<file path="src/rtl/hazard_fwd_unit_if.sv">
// Signal bundle between the pipeline control and the hazard/forwarding unit.
// master = pipeline side (issues ID info, consumes selects), slave = the unit.
interface hazard_fwd_unit_if #(
  parameter int RA_W  = 5,
  parameter int CNT_W = 16
);
  logic             hold;
  logic [RA_W-1:0]  id_ra;
  logic [RA_W-1:0]  id_rb;
  logic             id_ra_use;
  logic             id_rb_use;
  logic [RA_W-1:0]  id_rw;
  logic             id_we;
  logic             id_ld;
  logic             ex_redir;
  logic             A_MEM;
  logic             A_WB;
  logic             B_MEM;
  logic             B_WB;
  logic             stall;
  logic             bubble;
  logic             flush;
  logic [CNT_W-1:0] stall_cnt;
  logic [CNT_W-1:0] flush_cnt;

  modport master (
    output hold, id_ra, id_rb, id_ra_use, id_rb_use, id_rw, id_we, id_ld, ex_redir,
    input  A_MEM, A_WB, B_MEM, B_WB, stall, bubble, flush, stall_cnt, flush_cnt
  );

  modport slave (
    input  hold, id_ra, id_rb, id_ra_use, id_rb_use, id_rw, id_we, id_ld, ex_redir,
    output A_MEM, A_WB, B_MEM, B_WB, stall, bubble, flush, stall_cnt, flush_cnt
  );
endinterface

</file>
<file path="src/rtl/hazard_fwd_unit.sv">
// Hazard/forwarding controller for a 5-stage pipeline: shadows EX/MEM/WB destination
// info, drives operand forward selects, load-use stall/bubble, redirect flush and counters.
module hazard_fwd_unit #(
  parameter int RA_W  = 5,
  parameter int CNT_W = 16
) (
  input  logic               clk,
  input  logic               rst_n,
  hazard_fwd_unit_if.slave   bus
);

  logic [RA_W-1:0]  ex_ra;
  logic [RA_W-1:0]  ex_rb;
  logic             ex_ra_use;
  logic             ex_rb_use;
  logic [RA_W-1:0]  ex_rw;
  logic             ex_we;
  logic             ex_ld;
  logic [RA_W-1:0]  mem_rw;
  logic             mem_we;
  logic             mem_ld;
  logic [RA_W-1:0]  wb_rw;
  logic             wb_we;
  logic [CNT_W-1:0] stall_cnt_q;
  logic [CNT_W-1:0] flush_cnt_q;

  logic a_mem;
  logic a_wb;
  logic b_mem;
  logic b_wb;
  logic load_use;
  logic stall_c;
  logic bubble_c;
  logic flush_c;

  // Register 0 is hard-wired, so it can never be a real producer/consumer pair.
  function automatic logic match(input logic en, input logic [RA_W-1:0] src,
                                 input logic we, input logic [RA_W-1:0] rw);
    return en & we & (rw == src) & (src != '0);
  endfunction

  always_comb begin
    a_mem = match(ex_ra_use, ex_ra, mem_we, mem_rw) & ~mem_ld;
    a_wb  = match(ex_ra_use, ex_ra, wb_we, wb_rw) & ~a_mem;
    b_mem = match(ex_rb_use, ex_rb, mem_we, mem_rw) & ~mem_ld;
    b_wb  = match(ex_rb_use, ex_rb, wb_we, wb_rw) & ~b_mem;

    // Load data only becomes forwardable once the load has reached WB.
    load_use = (ex_ld  & (match(bus.id_ra_use, bus.id_ra, ex_we, ex_rw) |
                          match(bus.id_rb_use, bus.id_rb, ex_we, ex_rw))) |
               (mem_ld & (match(bus.id_ra_use, bus.id_ra, mem_we, mem_rw) |
                          match(bus.id_rb_use, bus.id_rb, mem_we, mem_rw)));

    flush_c  = bus.ex_redir;
    stall_c  = load_use & ~bus.ex_redir;
    bubble_c = load_use | bus.ex_redir;
  end

  assign bus.A_MEM     = rst_n & a_mem;
  assign bus.A_WB      = rst_n & a_wb;
  assign bus.B_MEM     = rst_n & b_mem;
  assign bus.B_WB      = rst_n & b_wb;
  assign bus.stall     = rst_n & stall_c;
  assign bus.bubble    = rst_n & bubble_c;
  assign bus.flush     = rst_n & flush_c;
  assign bus.stall_cnt = stall_cnt_q;
  assign bus.flush_cnt = flush_cnt_q;

  always_ff @(posedge clk or negedge rst_n) begin
    if (!rst_n) begin
      ex_ra       <= '0;
      ex_rb       <= '0;
      ex_ra_use   <= 1'b0;
      ex_rb_use   <= 1'b0;
      ex_rw       <= '0;
      ex_we       <= 1'b0;
      ex_ld       <= 1'b0;
      mem_rw      <= '0;
      mem_we      <= 1'b0;
      mem_ld      <= 1'b0;
      wb_rw       <= '0;
      wb_we       <= 1'b0;
      stall_cnt_q <= '0;
      flush_cnt_q <= '0;
    end else if (!bus.hold) begin
      mem_rw <= ex_rw;
      mem_we <= ex_we;
      mem_ld <= ex_ld;
      wb_rw  <= mem_rw;
      wb_we  <= mem_we;
      if (bubble_c) begin
        ex_ra     <= '0;
        ex_rb     <= '0;
        ex_ra_use <= 1'b0;
        ex_rb_use <= 1'b0;
        ex_rw     <= '0;
        ex_we     <= 1'b0;
        ex_ld     <= 1'b0;
      end else begin
        ex_ra     <= bus.id_ra;
        ex_rb     <= bus.id_rb;
        ex_ra_use <= bus.id_ra_use;
        ex_rb_use <= bus.id_rb_use;
        ex_rw     <= bus.id_rw;
        ex_we     <= bus.id_we;
        ex_ld     <= bus.id_ld;
      end
      if (stall_c && stall_cnt_q != '1) stall_cnt_q <= stall_cnt_q + 1'b1;
      if (flush_c && flush_cnt_q != '1) flush_cnt_q <= flush_cnt_q + 1'b1;
    end
  end

endmodule

</file>
<file path="src/flat_wrapper.sv">
// flat-port wrapper written by rule: the top's interface ports become plain ports
module hazard_fwd_unit_flat 
#(
  parameter int RA_W  = 5,
  parameter int CNT_W = 16
)
  (clk, rst_n, bus_hold, bus_id_ra, bus_id_rb, bus_id_ra_use, bus_id_rb_use, bus_id_rw, bus_id_we, bus_id_ld, bus_ex_redir, bus_A_MEM, bus_A_WB, bus_B_MEM, bus_B_WB, bus_stall, bus_bubble, bus_flush, bus_stall_cnt, bus_flush_cnt);
  hazard_fwd_unit_if #(.RA_W(RA_W), .CNT_W(CNT_W)) bus_i ();
  input  logic clk;
  input  logic rst_n;
  input wire logic [$bits(bus_i.hold)-1:0] bus_hold;
  input wire logic [$bits(bus_i.id_ra)-1:0] bus_id_ra;
  input wire logic [$bits(bus_i.id_rb)-1:0] bus_id_rb;
  input wire logic [$bits(bus_i.id_ra_use)-1:0] bus_id_ra_use;
  input wire logic [$bits(bus_i.id_rb_use)-1:0] bus_id_rb_use;
  input wire logic [$bits(bus_i.id_rw)-1:0] bus_id_rw;
  input wire logic [$bits(bus_i.id_we)-1:0] bus_id_we;
  input wire logic [$bits(bus_i.id_ld)-1:0] bus_id_ld;
  input wire logic [$bits(bus_i.ex_redir)-1:0] bus_ex_redir;
  output wire logic [$bits(bus_i.A_MEM)-1:0] bus_A_MEM;
  output wire logic [$bits(bus_i.A_WB)-1:0] bus_A_WB;
  output wire logic [$bits(bus_i.B_MEM)-1:0] bus_B_MEM;
  output wire logic [$bits(bus_i.B_WB)-1:0] bus_B_WB;
  output wire logic [$bits(bus_i.stall)-1:0] bus_stall;
  output wire logic [$bits(bus_i.bubble)-1:0] bus_bubble;
  output wire logic [$bits(bus_i.flush)-1:0] bus_flush;
  output wire logic [$bits(bus_i.stall_cnt)-1:0] bus_stall_cnt;
  output wire logic [$bits(bus_i.flush_cnt)-1:0] bus_flush_cnt;
  assign bus_i.hold = bus_hold;
  assign bus_i.id_ra = bus_id_ra;
  assign bus_i.id_rb = bus_id_rb;
  assign bus_i.id_ra_use = bus_id_ra_use;
  assign bus_i.id_rb_use = bus_id_rb_use;
  assign bus_i.id_rw = bus_id_rw;
  assign bus_i.id_we = bus_id_we;
  assign bus_i.id_ld = bus_id_ld;
  assign bus_i.ex_redir = bus_ex_redir;
  assign bus_A_MEM = bus_i.A_MEM;
  assign bus_A_WB = bus_i.A_WB;
  assign bus_B_MEM = bus_i.B_MEM;
  assign bus_B_WB = bus_i.B_WB;
  assign bus_stall = bus_i.stall;
  assign bus_bubble = bus_i.bubble;
  assign bus_flush = bus_i.flush;
  assign bus_stall_cnt = bus_i.stall_cnt;
  assign bus_flush_cnt = bus_i.flush_cnt;
  hazard_fwd_unit #(.RA_W(RA_W), .CNT_W(CNT_W)) u_core (.clk(clk), .rst_n(rst_n), .bus(bus_i));
endmodule
</file>
<file path="config.mk">
export PLATFORM = ihp-sg13g2
export DESIGN_NAME = hazard_fwd_unit_flat
export DESIGN_NICKNAME = d
export VERILOG_FILES = /design/src/rtl/hazard_fwd_unit_if.sv /design/src/rtl/hazard_fwd_unit.sv /design/src/flat_wrapper.sv
export SDC_FILE = /design/constraint.sdc
export NUM_CORES = 1
export LEC_CHECK = 0
export ABC_AREA = 1
export BUFFER_PORTS_ARGS = -buffer_cell sg13g2_buf_2
export CAP_MARGIN = 10
export CELL_PAD_IN_SITES_DETAIL_PLACEMENT = 2
export CELL_PAD_IN_SITES_GLOBAL_PLACEMENT = 2
export CORE_UTILIZATION = 37
export DETAILED_ROUTE_END_ITERATION = 12
export HOLD_SLACK_MARGIN = 0.03
export PLACE_DENSITY_LB_ADDON = 0.1
export SYNTH_ARGS = -nofsm -noshare
export SYNTH_HDL_FRONTEND = slang
export SYNTH_SLANG_ARGS = --single-unit
</file>
<file path="constraint.sdc">
create_clock -name clk -period 1.8 [get_ports clk]
set_input_delay 0.36 -clock clk [delete_from_list [all_inputs] [get_ports clk]]
set_output_delay 0.36 -clock clk [all_outputs]
set_load 0.01 [all_outputs]
</file>
After elaboration in Yosys (flattened, before gate mapping)
Index checks and enable logic that the tools add are counted.
{ "classes": {"n_addsub": 2, "n_eq_ne": 10, "muxes": 7, "bitwise_logic": 47, "n_reduce_logical": 8} }
{ "ops": {"columns": ["operator", "count"], "rows": [
  ["$eq 5x5->1", 8],
  ["$and 1x1->1", 38],
  ["$add 16x1->16 const B", 2],
  ["$ne 16x16->1 const B", 2],
  ["$reduce_bool 5->1", 4],
  ["$mux 5", 3],
  ["$not 1->1", 5],
  ["$mux 1", 4],
  ["$or 1x1->1", 4],
  ["$reduce_and 2->1", 2],
  ["$logic_and 1x1->1", 2]
]} }
{ "word_totals": {"reg_bits": 64, "inputBits": 23, "out_inout_bits": 39, "word_cells": 88} }

Longest topological paths before layout
{ "depth": {"depth_word": 9, "ltp_mapped": 15} }

Worst setup path before layout
OpenSTA, ideal clock, no wires.
{ "synth_path": {"path_kind": "reg2reg", "start": "reg u_core.stall_cnt_q[0] (netlist: u_core.bus.stall_cnt[0])", "end": "reg u_core.stall_cnt_q[4] (netlist: u_core.bus.stall_cnt[4])", "t_arrival_ps": 1528, "t_required_ps": 1681, "path_slack_ps": 153, "path_stages_with_launch": 13, "n_path_buf": 2, "synth_period_minus_slack_ps": 1647, "cell_sequence": "dfrbpq_1 > nand2_2 > nor3_2 > nand4_1 > nor3_2 > nand3_1 > nor3_2 > nand3_1 > buf_4 > nand2_2 > buf_8 > nand2_2 > nand2_2"} }
{ "synth_via": {"elab_chain_cells": 3, "elab_cells_between_ends": 4} }
{ "synth_lines": {"columns": ["item", "line_no", "rtl"], "rows": [
  ["start: declaration", "hazard_fwd_unit.sv:24", "logic [CNT_W-1:0] stall_cnt_q;"],
  ["start signal: assignment", "hazard_fwd_unit.sv:108", "if (stall_c && stall_cnt_q != '1) stall_cnt_q <= stall_cnt_q + 1'b1;"],
  ["branches (longest 3 deep; another with $add 16x1->16)", null, null]
]} }
Parallel ways; which one is timed is not known.
A chain may end at the register's enable or synchronous reset.

Worst setup path in the final report
{ "layout_path": {"start": "reg u_core.flush_cnt_q[1] (netlist: u_core.bus.flush_cnt[1])", "end": "reg u_core.flush_cnt_q[1] (netlist: u_core.bus.flush_cnt[1])"} }
{ "layout_via": {"elab_chain_cells": 3, "elab_cells_between_ends": 4} }
{ "layout_lines": {"columns": ["item", "line_no", "rtl"], "rows": [
  ["start: declaration", "hazard_fwd_unit.sv:25", "logic [CNT_W-1:0] flush_cnt_q;"],
  ["start signal: assignment", "hazard_fwd_unit.sv:109", "if (flush_c && flush_cnt_q != '1) flush_cnt_q <= flush_cnt_q + 1'b1;"],
  ["branches (longest 3 deep; another with $add 16x1->16)", null, null]
]} }
Parallel ways; which one is timed is not known.

==> flow_metrics.env <==
export IMPL_run_status="finished with violations"
export IMPL_violations="max-fanout violations"
export IMPL_synthTopCellsByCount="nand3_1 (69), nand2_1 (68), dfrbpq_1 (64), inv_1 (60), nand2_2 (44)"
export IMPL_drive_gt1_share_pct=28.57
export IMPL_r2r_end="u_core.bus.flush_cnt[1]$_DFFE_PN0P_"
export IMPL_synth_most_common_cell="nand3_1"
export IMPL_cpMostUsedCell="nor3_2"
export IMPL_hold_depth=3
export IMPL_synth_top_cells_by_area="dfrbpq_1 (45%), nand3_1 (9.1%), nand2_1 (7.2%)"
export IMPL_taps=0
export IMPL_slew_violations=0
export IMPL_drtIter0Drc=178
export IMPL_antenna_found_initial=0
export IMPL_worstHoldStart="bus_id_rw[2]"
export IMPL_cts_root_buf="buf_4"
export IMPL_power_density_nw_per_um2=434.6
export IMPL_numCtsBuffers=17
export IMPL_path_clk_slew_ns=0.03
export IMPL_timing_final_crit_share_pct=92.59
export IMPL_final_hold_violation_count=0
export IMPL_grt_use_total_pct=7.827
export IMPL_drcViolationCount=0
export IMPL_cp_slowest_cell="dfrbpq_2"
export IMPL_worstSetupPathType="flop to flop"
export IMPL_final_nets=641
export IMPL_synth_top_cell_area_share_pct=45.44
export IMPL_ys_warn_count=1
export IMPL_irDropWorstVdd_mv=10.61
export IMPL_fmax_mhz=600.0
export IMPL_r2r_setup_slack_ns=0.13
export IMPL_synth_top_area_cell="dfrbpq_1"
export IMPL_synth_nets=506
export IMPL_cap_violations=0
export IMPL_postLayoutCoreUtil_pct=46.63
export IMPL_first_pass_iters=4
export IMPL_p_leak_nw=623.1
export IMPL_rows=35
export IMPL_worst_slack_ns=0.1334
export IMPL_critPathLaunchType="flop"
export IMPL_timing_setup_tns_ns=0
export IMPL_grt_ovfl_total=0
export IMPL_power_w=0.003642
export IMPL_synth_cells=483
export IMPL_min_to="u_core.ex_rw[2]$_DFFE_PN0N_"
export IMPL_diodes=0
export IMPL_drtAntennaViolNets=0
export IMPL_tightest_slew_ns=0.2541
export IMPL_holdWs_ns=0.1981
export IMPL_dp_slack_ns=-0.005117
export IMPL_crit_fanout=5
export IMPL_clk_path_buf_depth=2
export IMPL_syn_avg_cell_area_sq_um=14.29
export IMPL_finalSetupViolations=0
export IMPL_viasPerCell=5.667
export IMPL_routedWlPerCell_um=27.43
export IMPL_synthDistinctLibCells=23
export IMPL_grt_pass1_wl_um=26100
export IMPL_hold_class="input pin to flop"
export IMPL_critPathArrivalTime_ns=1.88
export IMPL_r2r_start="u_core.bus.flush_cnt[1]$_DFFE_PN0P_"
export IMPL_dieArea_sq_um=29430
export IMPL_fillers=1235
export IMPL_syn_area_sq_um=6900
export IMPL_clk_latency_ns=0.33
export IMPL_io_pins=62
export IMPL_cts_tree="done"
export IMPL_htree_levels=4
export IMPL_crit_chain="nand2_2 > nor3_2 > nand4_1 > nor3_2 > nand3_1 > nor3_2 > nand3_1 > nand2_2 > buf_1 > nand2_1 > nand2_1"
export IMPL_dp_hpwl_um=12910
export IMPL_required_ns=2.01
export IMPL_ys_ff_latch=64
export IMPL_yosysSeqAreaShare_pct=45.44
export IMPL_syn2layout_area_growth_pct=21.46
export IMPL_grt_max_degree=17
export IMPL_worstRegToRegCells=11
export IMPL_drv_fanout=1
export IMPL_core_sq_um=17970
export IMPL_finalCriticalPeriod_ns=1.667
export IMPL_relSlewSlack_pct=89.87
export IMPL_cts_hold_buf=0
export IMPL_die_h_um=171.6
export IMPL_gp_congestion=0.4892
export IMPL_cts_sinks=64
export IMPL_routed_wl_um=16900
export IMPL_grt_pass1_vias=3861
export IMPL_max_stage_delay_ns=0.21
export IMPL_finalClockSkew_ns=0.008396
export IMPL_die_width_um=171.6
export IMPL_start_util_pct=38.39
export IMPL_ys_flop_type="dfrbpq_1"
export IMPL_io_buffer_count=61
export IMPL_via_count=3491
export IMPL_critPathCaptureType="flop"
## worst max-delay path by stage
| stage | end | cells after the start | from |
|---|---|---|---|
| after floorplan | u_core.bus.stall_cnt[4]$_DFFE_PN0P_ | 12 | u_core.bus.stall_cnt[0]$_DFFE_PN0P_ |
| after global placement | u_core.ex_we$_DFFE_PN0N_ | 14 | bus_id_rb[3] |
| after detailed placement | u_core.bus.stall_cnt[8]$_DFFE_PN0P_ | 11 | u_core.bus.stall_cnt[1]$_DFFE_PN0P_ |
| after CTS | bus_stall | 11 | u_core.mem_rw[3]$_DFFE_PN0N_ |
| after global routing | u_core.bus.flush_cnt[1]$_DFFE_PN0P_ | 11 | u_core.bus.flush_cnt[1]$_DFFE_PN0P_ |
| final | u_core.bus.flush_cnt[1]$_DFFE_PN0P_ | 11 | u_core.bus.flush_cnt[1]$_DFFE_PN0P_ |
## metal layers
layer / GRT usage (%) / up-vias / wire [um]
Metal1: - / 1880 / -
Metal2: 19.87 / 1587 / 9615
Metal3: 12.23 / 24 / 7117
Metal4: 0 / 0 / 163
Metal5: 0 / - / 0
## sequential cells by signal, indices dropped and copies added, names as in the netlist
register	cells
u_core.wb_rw	5
u_core.bus.flush_cnt	16
u_core.bus.stall_cnt	16
u_core.mem_rw	5
u_core.ex_ra	5
u_core.ex_ld	1
u_core.mem_ld	1
u_core.ex_rb	5
u_core.wb_we	1
u_core.ex_rw	5
u_core.ex_ra_use	1
u_core.ex_we	1
u_core.ex_rb_use	1
u_core.mem_we	1
## worst max-delay path, delay by kind of cell, from the launching register on
| family | cells | cell delay, ns |
|---|---|---|
| AND/OR/NAND/NOR | 10 | 1.23 |
| buffers and inverters | 1 | 0.11 |
| flip-flops | 1 | 0.21 |
## where the power goes
group / internal [W] / switching (W)
Sequential: 0.00207 / 0.0000782
Clock: 0.000669 / 0.000419
Combinational: 0.000172 / 0.000238
Total: 0.00291 / 0.000736
## placed cells by master, fill, tap and decap left out, drive strengths merged
master  count
a21oi       8
xnor2      24
buf       155
nor3       16
o21ai      41
nor4        2
dfrbpq     64
inv        61
a22oi      12
nor2b       8
nand4       5
nand2     112
nand2b      3
xor2        8
nor2       27
nand3      69
and2        1
## per-stage QoR
step                area, sq um  instances
floorplan                  6900        483
global placement           7659        575
detailed placement         7659        575
CTS                        8070        593
global route               8381        616
finish                     8381        616
## logic make-up after synthesis
| group | Yosys count | synth area share, % |
|---|---|---|
| AO/OA/AOI/OAI | 61 | 8.329 |
| XOR/XNOR | 32 | 6.732 |
| buffers and inverters | 83 | 8.073 |
| flip-flops | 64 | 45.44 |
| AND/OR/NAND/NOR | 243 | 31.42 |
## area by class of cell
type | count | area (sq um) | area share (%)
multi-input combinational | 336 | 3275 | 39.08
sequential | 64 | 3155 | 37.65
timing repair buffer | 138 | 1212 | 14.46
clock buffer | 17 | 391.9 | 4.676
inverter | 61 | 346.6 | 4.135
## timing repair
item	in CTS	in global routing
endpoints found under the setup margin	11	32
resized for setup	3	39
setup buffers	1	23
pin swaps	1	9
Power figures use the tool's default switching activity.
